[config.mk]
export PLATFORM = asap7
export DESIGN_NAME = rr_arbiter16
export DESIGN_NICKNAME = d
export VERILOG_FILES = /design/src/rtl/trig_seq_pkg.sv /design/src/rtl/rr_arbiter16.sv
export SDC_FILE = /design/constraint.sdc
export NUM_CORES = 1
export LEC_CHECK = 0
export ABC_AREA = 1
export BUFFER_PORTS_ARGS = -buffer_cell BUFx2_ASAP7_75t_R
export CAP_MARGIN = 5
export CORE_MARGIN = 1
export CORE_UTILIZATION = 40
export CORNER = WC
export DETAILED_ROUTE_END_ITERATION = 8
export PLACE_DENSITY_LB_ADDON = 0.25
export SYNTH_ARGS = -nofsm -noshare
export SYNTH_HDL_FRONTEND = slang
export SYNTH_SLANG_ARGS = --single-unit
[constraint.sdc]
# times in ps, capacitances in fF
create_clock -name vclk -period 3170
set_clock_uncertainty 15 [all_clocks]
set_input_delay 475.5 -clock vclk [all_inputs]
set_output_delay 475.5 -clock vclk [all_outputs]
set_load 10 [all_outputs]
[src/rtl/trig_seq_pkg.sv]
// rtl/trig_seq_pkg.sv - shared types and constants for the trigger command sequencer
package trig_seq_pkg;

  localparam int NUM_TRIG = 16;
  localparam int ID_W     = 4;

  typedef enum logic [1:0] {
    IDLE  = 2'd0,
    ISSUE = 2'd1,
    WAIT  = 2'd2
  } state_t;

  function automatic logic [NUM_TRIG-1:0] id_to_onehot(input logic [ID_W-1:0] id);
    return NUM_TRIG'(1) << id;
  endfunction

endpackage

[src/rtl/rr_arbiter16.sv]
// rtl/rr_arbiter16.sv - round-robin pick of the first pending bit at or after rr_ptr
module rr_arbiter16
  import trig_seq_pkg::*;
(
  input  logic [NUM_TRIG-1:0] pending,
  input  logic [ID_W-1:0]     rr_ptr,
  output logic [NUM_TRIG-1:0] grant,
  output logic [ID_W-1:0]     grant_idx
);

  logic found;

  // Index arithmetic is ID_W wide, so rr_ptr + i wraps 15 -> 0 naturally.
  always_comb begin
    found     = 1'b0;
    grant_idx = rr_ptr;
    for (int i = 0; i < NUM_TRIG; i++) begin
      if (!found && pending[rr_ptr + ID_W'(i)]) begin
        found     = 1'b1;
        grant_idx = rr_ptr + ID_W'(i);
      end
    end
    grant = found ? id_to_onehot(grant_idx) : '0;
  end

endmodule

==> results of run 1 <==
[kinds of logic (layout without fill, tap and decap cells)]
group,count (synthesis),count (layout),share of synthesized area (%)
buf+inv,75,102,9.61
simple gates,228,228,50.5
compound gates,147,147,35.8
xor+xnor,12,12,4.15
[layout make-up]
class              instances  area (um^2)  area share, %
inverters                 62         2.90           5.80
repair buffers            40         2.92           5.83
well taps                 78         2.27           4.54
multi-input cells        387         42.0           83.8
[power by group through the flow]
stage | Clock (mW) | Combinational, mW | Sequential, mW
final | 0 | 0.0322 | 0
after CTS | 0 | 0.0323 | 0
after global routing | 0 | 0.0336 | 0
after detailed placement | 0 | 0.0323 | 0
after global placement | 0 | 0.0322 | 0
after floorplan | 0 | 0.0282 | 0
[tightest hold or removal path, stage by stage]
cell and delay (ps):
BUFx2 43, XOR2x2 55, NOR2x1 26, AOI21x1 21, INVx1 13, BUFx2 53
[routing by layer]
layer | vias up | track usage [%] | routed length, um
M1 | 1558 | - | -
M6 | 0 | 0 | 0
M5 | 0 | 0.251 | 11
M7 | - | 0 | 0
M2 | 1999 | 17.5 | 397
M3 | 128 | 18.6 | 583
M4 | 24 | 1.02 | 57
[how the worst min path moves through the flow]
stage / from / endpoint / cells after the start
floorplan: rr_ptr[0] / grant_idx[0] / 4
finish: rr_ptr[3] / grant_idx[3] / 6
detailed placement: rr_ptr[3] / grant_idx[3] / 6
CTS: rr_ptr[3] / grant_idx[3] / 6
global route: rr_ptr[1] / grant[4] / 5
global placement: rr_ptr[3] / grant_idx[3] / 6
[placed cells by master (no fill, tap or decap), types with 4 or more instances in the layout]
cell type	instances
NOR2x1	92
NAND2x1	68
AOI21x1	61
INVx1	54
OAI21x1	53
BUFx2	40
OA21x2	17
NAND3x1	15
AND2x2	14
AO21x1	13
XOR2x2	10
AND3x1	7
OR3x1	5
NAND3x2	5
NAND2x2	5
NOR3x1	5
INVx2	4
NOR2x2	4
AND4x1	4
==> metrics.txt, run 1 <==
# TYPE chip_impl_metric gauge
chip_impl_info{name="status",value="complete, no violations"} 1
chip_impl_info{name="timing.critical_path.slowest_stage_cell",value="INVx3"} 1
chip_impl_metric{name="dp_cells",unit=""} 567
chip_impl_metric{name="vertical_extent_of_the_die",unit="um"} 12.8
chip_impl_metric{name="power_frac_seq",unit="%"} 0
chip_impl_metric{name="netlist_instances",unit=""} 462
chip_impl_metric{name="drt_first_iter_violations",unit=""} 42
chip_impl_metric{name="post_route_insts_no_fill",unit=""} 567
chip_impl_info{name="cp_cell_sequence",value="BUFx2 > INVx3 > NAND2x1 > AOI21x1 > OAI21x1 > AOI21x1 > NOR2x1 > NAND3x2 > NOR3x2 > NAND3x2 > NOR3x2 > NAND3x2 > NOR2x2 > NAND2x2 > NOR2x2 > NAND2x1 > INVx1 > NOR2x1 > INVx1 > OAI21x1 > AOI21x1 > NAND2x2 > NOR2x1 > BUFx2"} 1
chip_impl_metric{name="die_area",unit="um^2"} 163
chip_impl_metric{name="register_area",unit="um^2"} 0
chip_impl_info{name="synth.area.top_cells",value="NOR2x1 (17%), AOI21x1 (15%), OAI21x1 (13%)"} 1
chip_impl_metric{name="grt_max_degree",unit=""} 30
chip_impl_metric{name="critical_path_cell_count",unit=""} 24
chip_impl_metric{name="max_freq",unit="GHz"} 0.494
chip_impl_metric{name="place.detailed.hpwl",unit="um"} 936
chip_impl_metric{name="detailedPlace.worstSlack",unit="ps"} 1143
chip_impl_metric{name="insertedDiodeCount",unit=""} 0
chip_impl_metric{name="power_per_cell_area",unit="mW/mm^2"} 644
chip_impl_info{name="critPathLaunch",value="rr_ptr[0]"} 1
chip_impl_info{name="worstSetupPathType",value="in2out"} 1
chip_impl_info{name="cp-endpoint",value="grant[6]"} 1
chip_impl_metric{name="timing.setup.tns",unit="ps"} 0
chip_impl_metric{name="final.clkbuf_count",unit=""} 0
chip_impl_metric{name="gp_congestion",unit=""} 0.593
chip_impl_metric{name="design.portCount",unit=""} 40
chip_impl_metric{name="cts_hold_buffers",unit=""} 0
chip_impl_info{name="holdCritPathClass",value="in2out"} 1
chip_impl_metric{name="grt_pass1_vias",unit=""} 3580
chip_impl_metric{name="detail-route-antenna-nets",unit=""} 0
chip_impl_metric{name="synth.distinct_cells",unit=""} 32
chip_impl_metric{name="p_leak",unit="nW"} 526
chip_impl_metric{name="final_critical_path_setup_slack",unit="ps"} 1147
chip_impl_metric{name="placeableCoreArea",unit="um^2"} 113
chip_impl_metric{name="share_of_final_layout_standard_cells_stronger_than_drive_strength_1",unit="%"} 22.1
chip_impl_info{name="worst_setup_path_start_kind",value="input pin"} 1
chip_impl_metric{name="path_max_fanout",unit=""} 29
chip_impl_metric{name="worst-path-buf-inv",unit=""} 5
chip_impl_metric{name="vias",unit=""} 3709
chip_impl_metric{name="critPathRequiredTime",unit="ps"} 2680
chip_impl_metric{name="hold_viol",unit=""} 0
chip_impl_metric{name="cts_repair_resize_count",unit=""} 0
chip_impl_info{name="synthMostInstantiatedCell",value="NOR2x1"} 1
chip_impl_metric{name="syn-mean-instance-area",unit="um^2"} 0.100
chip_impl_info{name="synth.top_cells.by_count",value="NOR2x1 (92), NAND2x1 (68), AOI21x1 (61)"} 1
chip_impl_metric{name="intPower",unit="mW"} 0.00981
chip_impl_metric{name="critPathArrivalTime",unit="ps"} 1532
chip_impl_metric{name="setup-violations-final",unit=""} 0
chip_impl_metric{name="clk_network_pwr_share",unit="%"} 0
chip_impl_info{name="cell_family_with_most_cp_delay",value="simple AND/OR/NAND/NOR gates"} 1
chip_impl_metric{name="routedWlPerCell",unit="um"} 1.85
chip_impl_metric{name="combPwrFrac",unit="%"} 100.0
chip_impl_metric{name="remaining_drc_errors",unit=""} 0
chip_impl_metric{name="fin_worst_hold_slack",unit="ps"} 1151
chip_impl_metric{name="sequential_cell_total",unit=""} 0
chip_impl_metric{name="max_slew.worst_pin.slew",unit="ps"} 231
chip_impl_metric{name="p_total",unit="mW"} 0.0322
chip_impl_metric{name="dpl-instance-area",unit="um^2"} 50.1
chip_impl_info{name="post-synth-top-area-cell",value="NOR2x1"} 1
chip_impl_metric{name="globalRouteTotalUtil",unit="%"} 7.87
chip_impl_metric{name="portBuffers",unit=""} 40
chip_impl_metric{name="final_area",unit="um^2"} 50.1
chip_impl_metric{name="netlist_area_before_placement",unit="um^2"} 46.4
chip_impl_metric{name="p_sw_share",unit="%"} 67.9
chip_impl_metric{name="fp.dieW",unit="um"} 12.8
chip_impl_metric{name="maxSlewViolCount",unit=""} 0
chip_impl_metric{name="grt_remaining_overflow",unit=""} 0
chip_impl_metric{name="viasPerCell",unit=""} 6.54
chip_impl_metric{name="max-slew-margin-rel",unit="%"} 27.8
chip_impl_metric{name="cts_setup_buffers",unit=""} 0
chip_impl_metric{name="slowest_delay",unit="ps"} 116
chip_impl_metric{name="number_of_warning_messages_in_the_yosys_log",unit=""} 1
chip_impl_metric{name="rows",unit=""} 39
chip_impl_metric{name="timing.final.crit_period",unit="ps"} 2023
chip_impl_info{name="cp-end-kind",value="output pin"} 1
chip_impl_metric{name="design.final.nets",unit=""} 511
chip_impl_metric{name="start_util",unit="%"} 41.0
chip_impl_metric{name="grt_first_pass_wirelength",unit="um"} 1710
chip_impl_metric{name="flow.area_growth_from_synthesis",unit="%"} 7.82
chip_impl_metric{name="seq_area_frac_synth",unit="%"} 0
chip_impl_metric{name="peakVddDrop",unit="uV"} 385
chip_impl_metric{name="postSynthNetCount",unit=""} 482
chip_impl_metric{name="drt-pass1-iter-count",unit=""} 4
chip_impl_metric{name="final_core_utilization",unit="%"} 44.2
chip_impl_metric{name="power.net_switching",unit="mW"} 0.0219
chip_impl_metric{name="wirelength",unit="um"} 1050
chip_impl_metric{name="maxCapViolations",unit=""} 0
chip_impl_metric{name="synth_top_area_share",unit="%"} 17.3
chip_impl_info{name="grt_setup_unrepaired",value="no"} 1
chip_impl_metric{name="period_share",unit="%"} 63.8
chip_impl_metric{name="filler_cell_count",unit=""} 626
Power figures use the tool's default switching activity.
==> run 2: changes to the inputs <==
clock period = 1740 ps   (was 3170 ps; I/O delays follow)
==> metrics.txt, run 2 (synthesis gave the netlist of run 1 again) <==
# TYPE chip_impl_metric gauge
chip_impl_info{name="status",value="complete, no violations"} 1
chip_impl_metric{name="power_per_cell_area",unit="mW/mm^2"} 1160
chip_impl_info{name="cp-end-kind",value="output pin"} 1
chip_impl_metric{name="vertical_extent_of_the_die",unit="um"} 12.8
chip_impl_info{name="worstSetupPathType",value="in2out"} 1
chip_impl_metric{name="critPathArrivalTime",unit="ps"} 1317
chip_impl_metric{name="detailedPlace.worstSlack",unit="ps"} 143
chip_impl_metric{name="setup-violations-final",unit=""} 0
chip_impl_metric{name="maxSlewViolCount",unit=""} 0
chip_impl_metric{name="viasPerCell",unit=""} 6.64
chip_impl_metric{name="m4_wirelength",unit="um"} 49
chip_impl_metric{name="grt_pass1_vias",unit=""} 3565
chip_impl_metric{name="dp_cells",unit=""} 567
chip_impl_metric{name="filler_cell_count",unit=""} 659
chip_impl_metric{name="final_critical_path_setup_slack",unit="ps"} 147
chip_impl_metric{name="cts_repair_resize_count",unit=""} 0
chip_impl_metric{name="design.portCount",unit=""} 40
chip_impl_metric{name="grt_first_pass_wirelength",unit="um"} 1720
chip_impl_metric{name="insertedDiodeCount",unit=""} 0
chip_impl_metric{name="drt-pass1-iter-count",unit=""} 3
chip_impl_metric{name="cts_hold_buffers",unit=""} 0
chip_impl_metric{name="maxCapViolations",unit=""} 0
chip_impl_metric{name="timing.setup.tns",unit="ps"} 0
chip_impl_info{name="holdCritPathClass",value="in2out"} 1
chip_impl_metric{name="p_leak",unit="nW"} 526
chip_impl_metric{name="drt_first_iter_violations",unit=""} 49
chip_impl_metric{name="hold_viol",unit=""} 0
chip_impl_metric{name="register_area",unit="um^2"} 0
chip_impl_info{name="grt_setup_unrepaired",value="no"} 1
chip_impl_metric{name="share_of_final_layout_standard_cells_stronger_than_drive_strength_1",unit="%"} 22.1
chip_impl_metric{name="worstHoldPathCells",unit=""} 6
chip_impl_metric{name="design.final.nets",unit=""} 511
chip_impl_metric{name="fp.dieW",unit="um"} 12.8
chip_impl_metric{name="sequential_cell_total",unit=""} 0
chip_impl_metric{name="max-slew-margin-rel",unit="%"} 27.1
chip_impl_metric{name="wirelength",unit="um"} 1060
chip_impl_metric{name="route.m3.wl",unit="um"} 586
chip_impl_metric{name="routedWlPerCell",unit="um"} 1.87
chip_impl_metric{name="detail-route-antenna-nets",unit=""} 0
chip_impl_info{name="worst_setup_path_start_kind",value="input pin"} 1
chip_impl_metric{name="final.clkbuf_count",unit=""} 0
chip_impl_metric{name="path_max_fanout",unit=""} 29
chip_impl_metric{name="peakVddDrop",unit="uV"} 710
chip_impl_metric{name="portBuffers",unit=""} 40
chip_impl_metric{name="vias",unit=""} 3766
chip_impl_metric{name="period_share",unit="%"} 91.6
chip_impl_metric{name="multi_input_comb_area",unit="um^2"} 42.0
chip_impl_metric{name="place.detailed.hpwl",unit="um"} 941
chip_impl_metric{name="max_slew.worst_pin.slew",unit="ps"} 233
chip_impl_metric{name="critPathRequiredTime",unit="ps"} 1464
chip_impl_metric{name="start_util",unit="%"} 41.0
chip_impl_metric{name="grt_max_degree",unit=""} 30
chip_impl_metric{name="remaining_drc_errors",unit=""} 0
chip_impl_metric{name="timing.final.crit_period",unit="ps"} 1593
chip_impl_metric{name="placeableCoreArea",unit="um^2"} 113
chip_impl_metric{name="die_area",unit="um^2"} 163
chip_impl_metric{name="rows",unit=""} 39
chip_impl_info{name="layout_commonest_cell",value="NOR2x1"} 1
chip_impl_metric{name="grt_remaining_overflow",unit=""} 0
chip_impl_metric{name="max_freq",unit="GHz"} 0.628
chip_impl_metric{name="gp_congestion",unit=""} 0.593
chip_impl_metric{name="detail_route.wirelength.m2",unit="um"} 415
chip_impl_metric{name="cts_setup_buffers",unit=""} 0
chip_impl_info{name="most-common-layout-cells",value="NOR2x1 (92), NAND2x1 (68), AOI21x1 (61), INVx1 (54), OAI21x1 (53)"} 1
chip_impl_metric{name="post_route_insts_no_fill",unit=""} 567
chip_impl_metric{name="flow.area_growth_from_synthesis",unit="%"} 7.82
chip_impl_metric{name="globalRouteTotalUtil",unit="%"} 7.91
run 2: cell counts in the layout (fill, tap and decap cells not counted):
Identical to the previous run, type by type.
run 2: report_power, final:
part	internal [mW]	switching, mW
clock network	0	0
logic	0.0179	0.0399
registers	0	0
run 2: worst paths after layout:
path                  slack [ps]       from      endpoint
worst min-delay path         722  rr_ptr[3]  grant_idx[3]
worst max-delay path         147  rr_ptr[0]      grant[6]
run 2: cell type report:
type,count,area share (%)
multi-input combinational,387,83.8
tap,78,4.54
inverter,62,5.80
timing repair buffer,40,5.83
run 2: layer usage:
layer  vias up  share of wire, %  track usage (%)
M7           -                 0                0
M6           0                 0                0
M5           0              0.85            0.125
M4          24               4.6            0.729
M3         139                55             18.8
M2        2046                39             17.8
M1        1557                 -                -
run 2: per-stage QoR:
step	cell area, um^2	power [mW]	utilization, %	hold WS [ps]
6_report	50.1	0.0583	44.2	722
5_1_grt	50.1	0.0608	44.2	732
4_1_cts	50.1	0.0584	44.2	724
3_5_place_dp	50.1	0.0584	44.2	724
3_3_place_gp	50.1	0.0582	44.2	723
2_1_floorplan	46.4	0.0510	-	635
run 2: critical path, stage by stage:
cell     delay [ps]
BUFx2            96
INVx3           115
NAND2x1          43
AOI21x1          36
OAI21x1          29
AOI21x1          41
NOR2x1           50
NAND3x2          59
NOR3x2           40
NAND3x2          37
NOR3x2           45
NAND3x2          49
NOR2x2           35
NAND2x2          32
NOR2x2           27
NAND2x1          34
INVx1            38
NOR2x1           32
INVx1            21
OAI21x1          21
AOI21x1          25
NAND2x2          48
NOR2x1           30
BUFx2            59
==> run 3: changes to the inputs <==
CAP_MARGIN = default   (was 5)
SETUP_SLACK_MARGIN = 50.0   (was default)
clock period = 1995 ps   (was 1740 ps; I/O delays follow)
==> metrics.txt, run 3 (synthesis gave the netlist of run 1 again) <==
# TYPE chip_impl_metric gauge
chip_impl_metric{name="final_core_utilization",unit="%"} 44.2
chip_impl_metric{name="gp_congestion",unit=""} 0.586
chip_impl_metric{name="cts_repair_resize_count",unit=""} 0
chip_impl_metric{name="vias",unit=""} 3788
chip_impl_metric{name="final.clkbuf_count",unit=""} 0
chip_impl_metric{name="p_leak",unit="nW"} 526
chip_impl_metric{name="detail-route-antenna-nets",unit=""} 0
chip_impl_metric{name="fp.dieW",unit="um"} 12.8
chip_impl_info{name="worstSetupPathType",value="in2out"} 1
chip_impl_metric{name="critPathRequiredTime",unit="ps"} 1681
chip_impl_metric{name="rows",unit=""} 39
chip_impl_info{name="layout_commonest_cell",value="NOR2x1"} 1
chip_impl_metric{name="max_freq",unit="GHz"} 0.599
chip_impl_metric{name="grt_pass1_vias",unit=""} 3539
chip_impl_metric{name="start_util",unit="%"} 41.0
chip_impl_metric{name="register_area",unit="um^2"} 0
chip_impl_info{name="grt_setup_unrepaired",value="no"} 1
chip_impl_metric{name="insertedDiodeCount",unit=""} 0
chip_impl_metric{name="grt_first_pass_wirelength",unit="um"} 1710
chip_impl_metric{name="final_critical_path_setup_slack",unit="ps"} 326
chip_impl_info{name="most-common-layout-cells",value="NOR2x1 (92), NAND2x1 (68), AOI21x1 (61), INVx1 (54), OAI21x1 (53)"} 1
chip_impl_metric{name="timing.setup.tns",unit="ps"} 0
chip_impl_metric{name="share_of_final_layout_standard_cells_stronger_than_drive_strength_1",unit="%"} 22.1
chip_impl_metric{name="max_slew.worst_pin.slew",unit="ps"} 234
chip_impl_metric{name="peakVddDrop",unit="uV"} 579
chip_impl_metric{name="max-slew-margin-rel",unit="%"} 27.0
chip_impl_metric{name="cts_setup_buffers",unit=""} 0
chip_impl_metric{name="setup-violations-final",unit=""} 0
chip_impl_metric{name="design.portCount",unit=""} 40
chip_impl_metric{name="place.detailed.hpwl",unit="um"} 929
chip_impl_metric{name="wirelength",unit="um"} 1050
chip_impl_metric{name="path_max_fanout",unit=""} 29
chip_impl_metric{name="power_per_cell_area",unit="mW/mm^2"} 1020
chip_impl_metric{name="remaining_drc_errors",unit=""} 0
chip_impl_metric{name="detailedPlace.worstSlack",unit="ps"} 324
chip_impl_metric{name="p_total",unit="mW"} 0.0508
chip_impl_metric{name="drt_first_iter_violations",unit=""} 40
chip_impl_metric{name="die_area",unit="um^2"} 163
chip_impl_info{name="worst_setup_path_start_kind",value="input pin"} 1
chip_impl_metric{name="sequential_cell_total",unit=""} 0
chip_impl_metric{name="maxCapViolations",unit=""} 0
chip_impl_metric{name="routedWlPerCell",unit="um"} 1.85
chip_impl_metric{name="placeableCoreArea",unit="um^2"} 113
chip_impl_info{name="holdCritPathClass",value="in2out"} 1
chip_impl_metric{name="grt_max_degree",unit=""} 30
chip_impl_metric{name="worstHoldPathCells",unit=""} 5
chip_impl_metric{name="vertical_extent_of_the_die",unit="um"} 12.8
chip_impl_info{name="cp-end-kind",value="output pin"} 1
chip_impl_metric{name="critPathArrivalTime",unit="ps"} 1354
chip_impl_metric{name="grt_remaining_overflow",unit=""} 0
chip_impl_metric{name="portBuffers",unit=""} 40
chip_impl_metric{name="timing.final.crit_period",unit="ps"} 1669
chip_impl_metric{name="viasPerCell",unit=""} 6.68
chip_impl_metric{name="flow.area_growth_from_synthesis",unit="%"} 7.82
chip_impl_metric{name="drt-pass1-iter-count",unit=""} 4
chip_impl_metric{name="maxSlewViolCount",unit=""} 0
chip_impl_metric{name="cts_hold_buffers",unit=""} 0
chip_impl_metric{name="fin_worst_hold_slack",unit="ps"} 801
chip_impl_metric{name="period_share",unit="%"} 83.6
chip_impl_metric{name="design.final.nets",unit=""} 511
chip_impl_metric{name="hold_viol",unit=""} 0
chip_impl_metric{name="globalRouteTotalUtil",unit="%"} 7.85
chip_impl_info{name="status",value="complete, no violations"} 1
## run 3: cell counts in the layout (fill, tap and decap cells not counted)
No cell type changed its count.
## run 3: critical path, stage by stage
cell	delay [ps]
BUFx2	112
AOI21x1	46
INVx1	25
NAND2x1	67
INVx2	68
AOI21x1	39
OAI21x1	27
NAND2x1	31
NAND3x2	46
NOR3x2	40
NAND3x2	38
NOR3x2	46
NAND3x2	48
NOR2x2	35
NAND2x2	32
NOR2x2	27
NAND2x1	34
INVx1	38
NOR2x1	32
INVx1	21
OAI21x1	21
AOI21x1	26
NAND2x2	49
NOR2x1	31
BUFx2	59
## run 3: worst paths after layout
path       from         to
min   rr_ptr[1]  grant[12]
max   rr_ptr[0]   grant[3]
## run 3: per-stage QoR
stage	instances	area, um^2
detailed placement	567	50.1
finish	567	50.1
CTS	567	50.1
global placement	567	50.1
global route	567	50.1
floorplan	462	46.4
## run 3: area by class of cell
cell class	count	area, um^2
inverters	62	2.90
fillers	623	63.1
repair buffers	40	2.92
well taps	78	2.27
multi-input cells	387	42.0
## run 3: layer usage
metal / share of wire, % / up-vias / GRT usage, % / routed length (um)
M1: - / 1558 / - / -
M2: 41 / 2073 / 18.3 / 428
M3: 53 / 131 / 18.0 / 559
M4: 4.4 / 26 / 0.559 / 46
M5: 1.6 / 0 / 0.527 / 17
M6: 0 / 0 / 0 / 0
M7: 0 / - / 0 / 0
## run 3: report_power, final
part	internal, mW	total, mW	switching, mW
Clock	0	0	0
Sequential	0	0	0
Combinational	0.0156	0.0508	0.0347
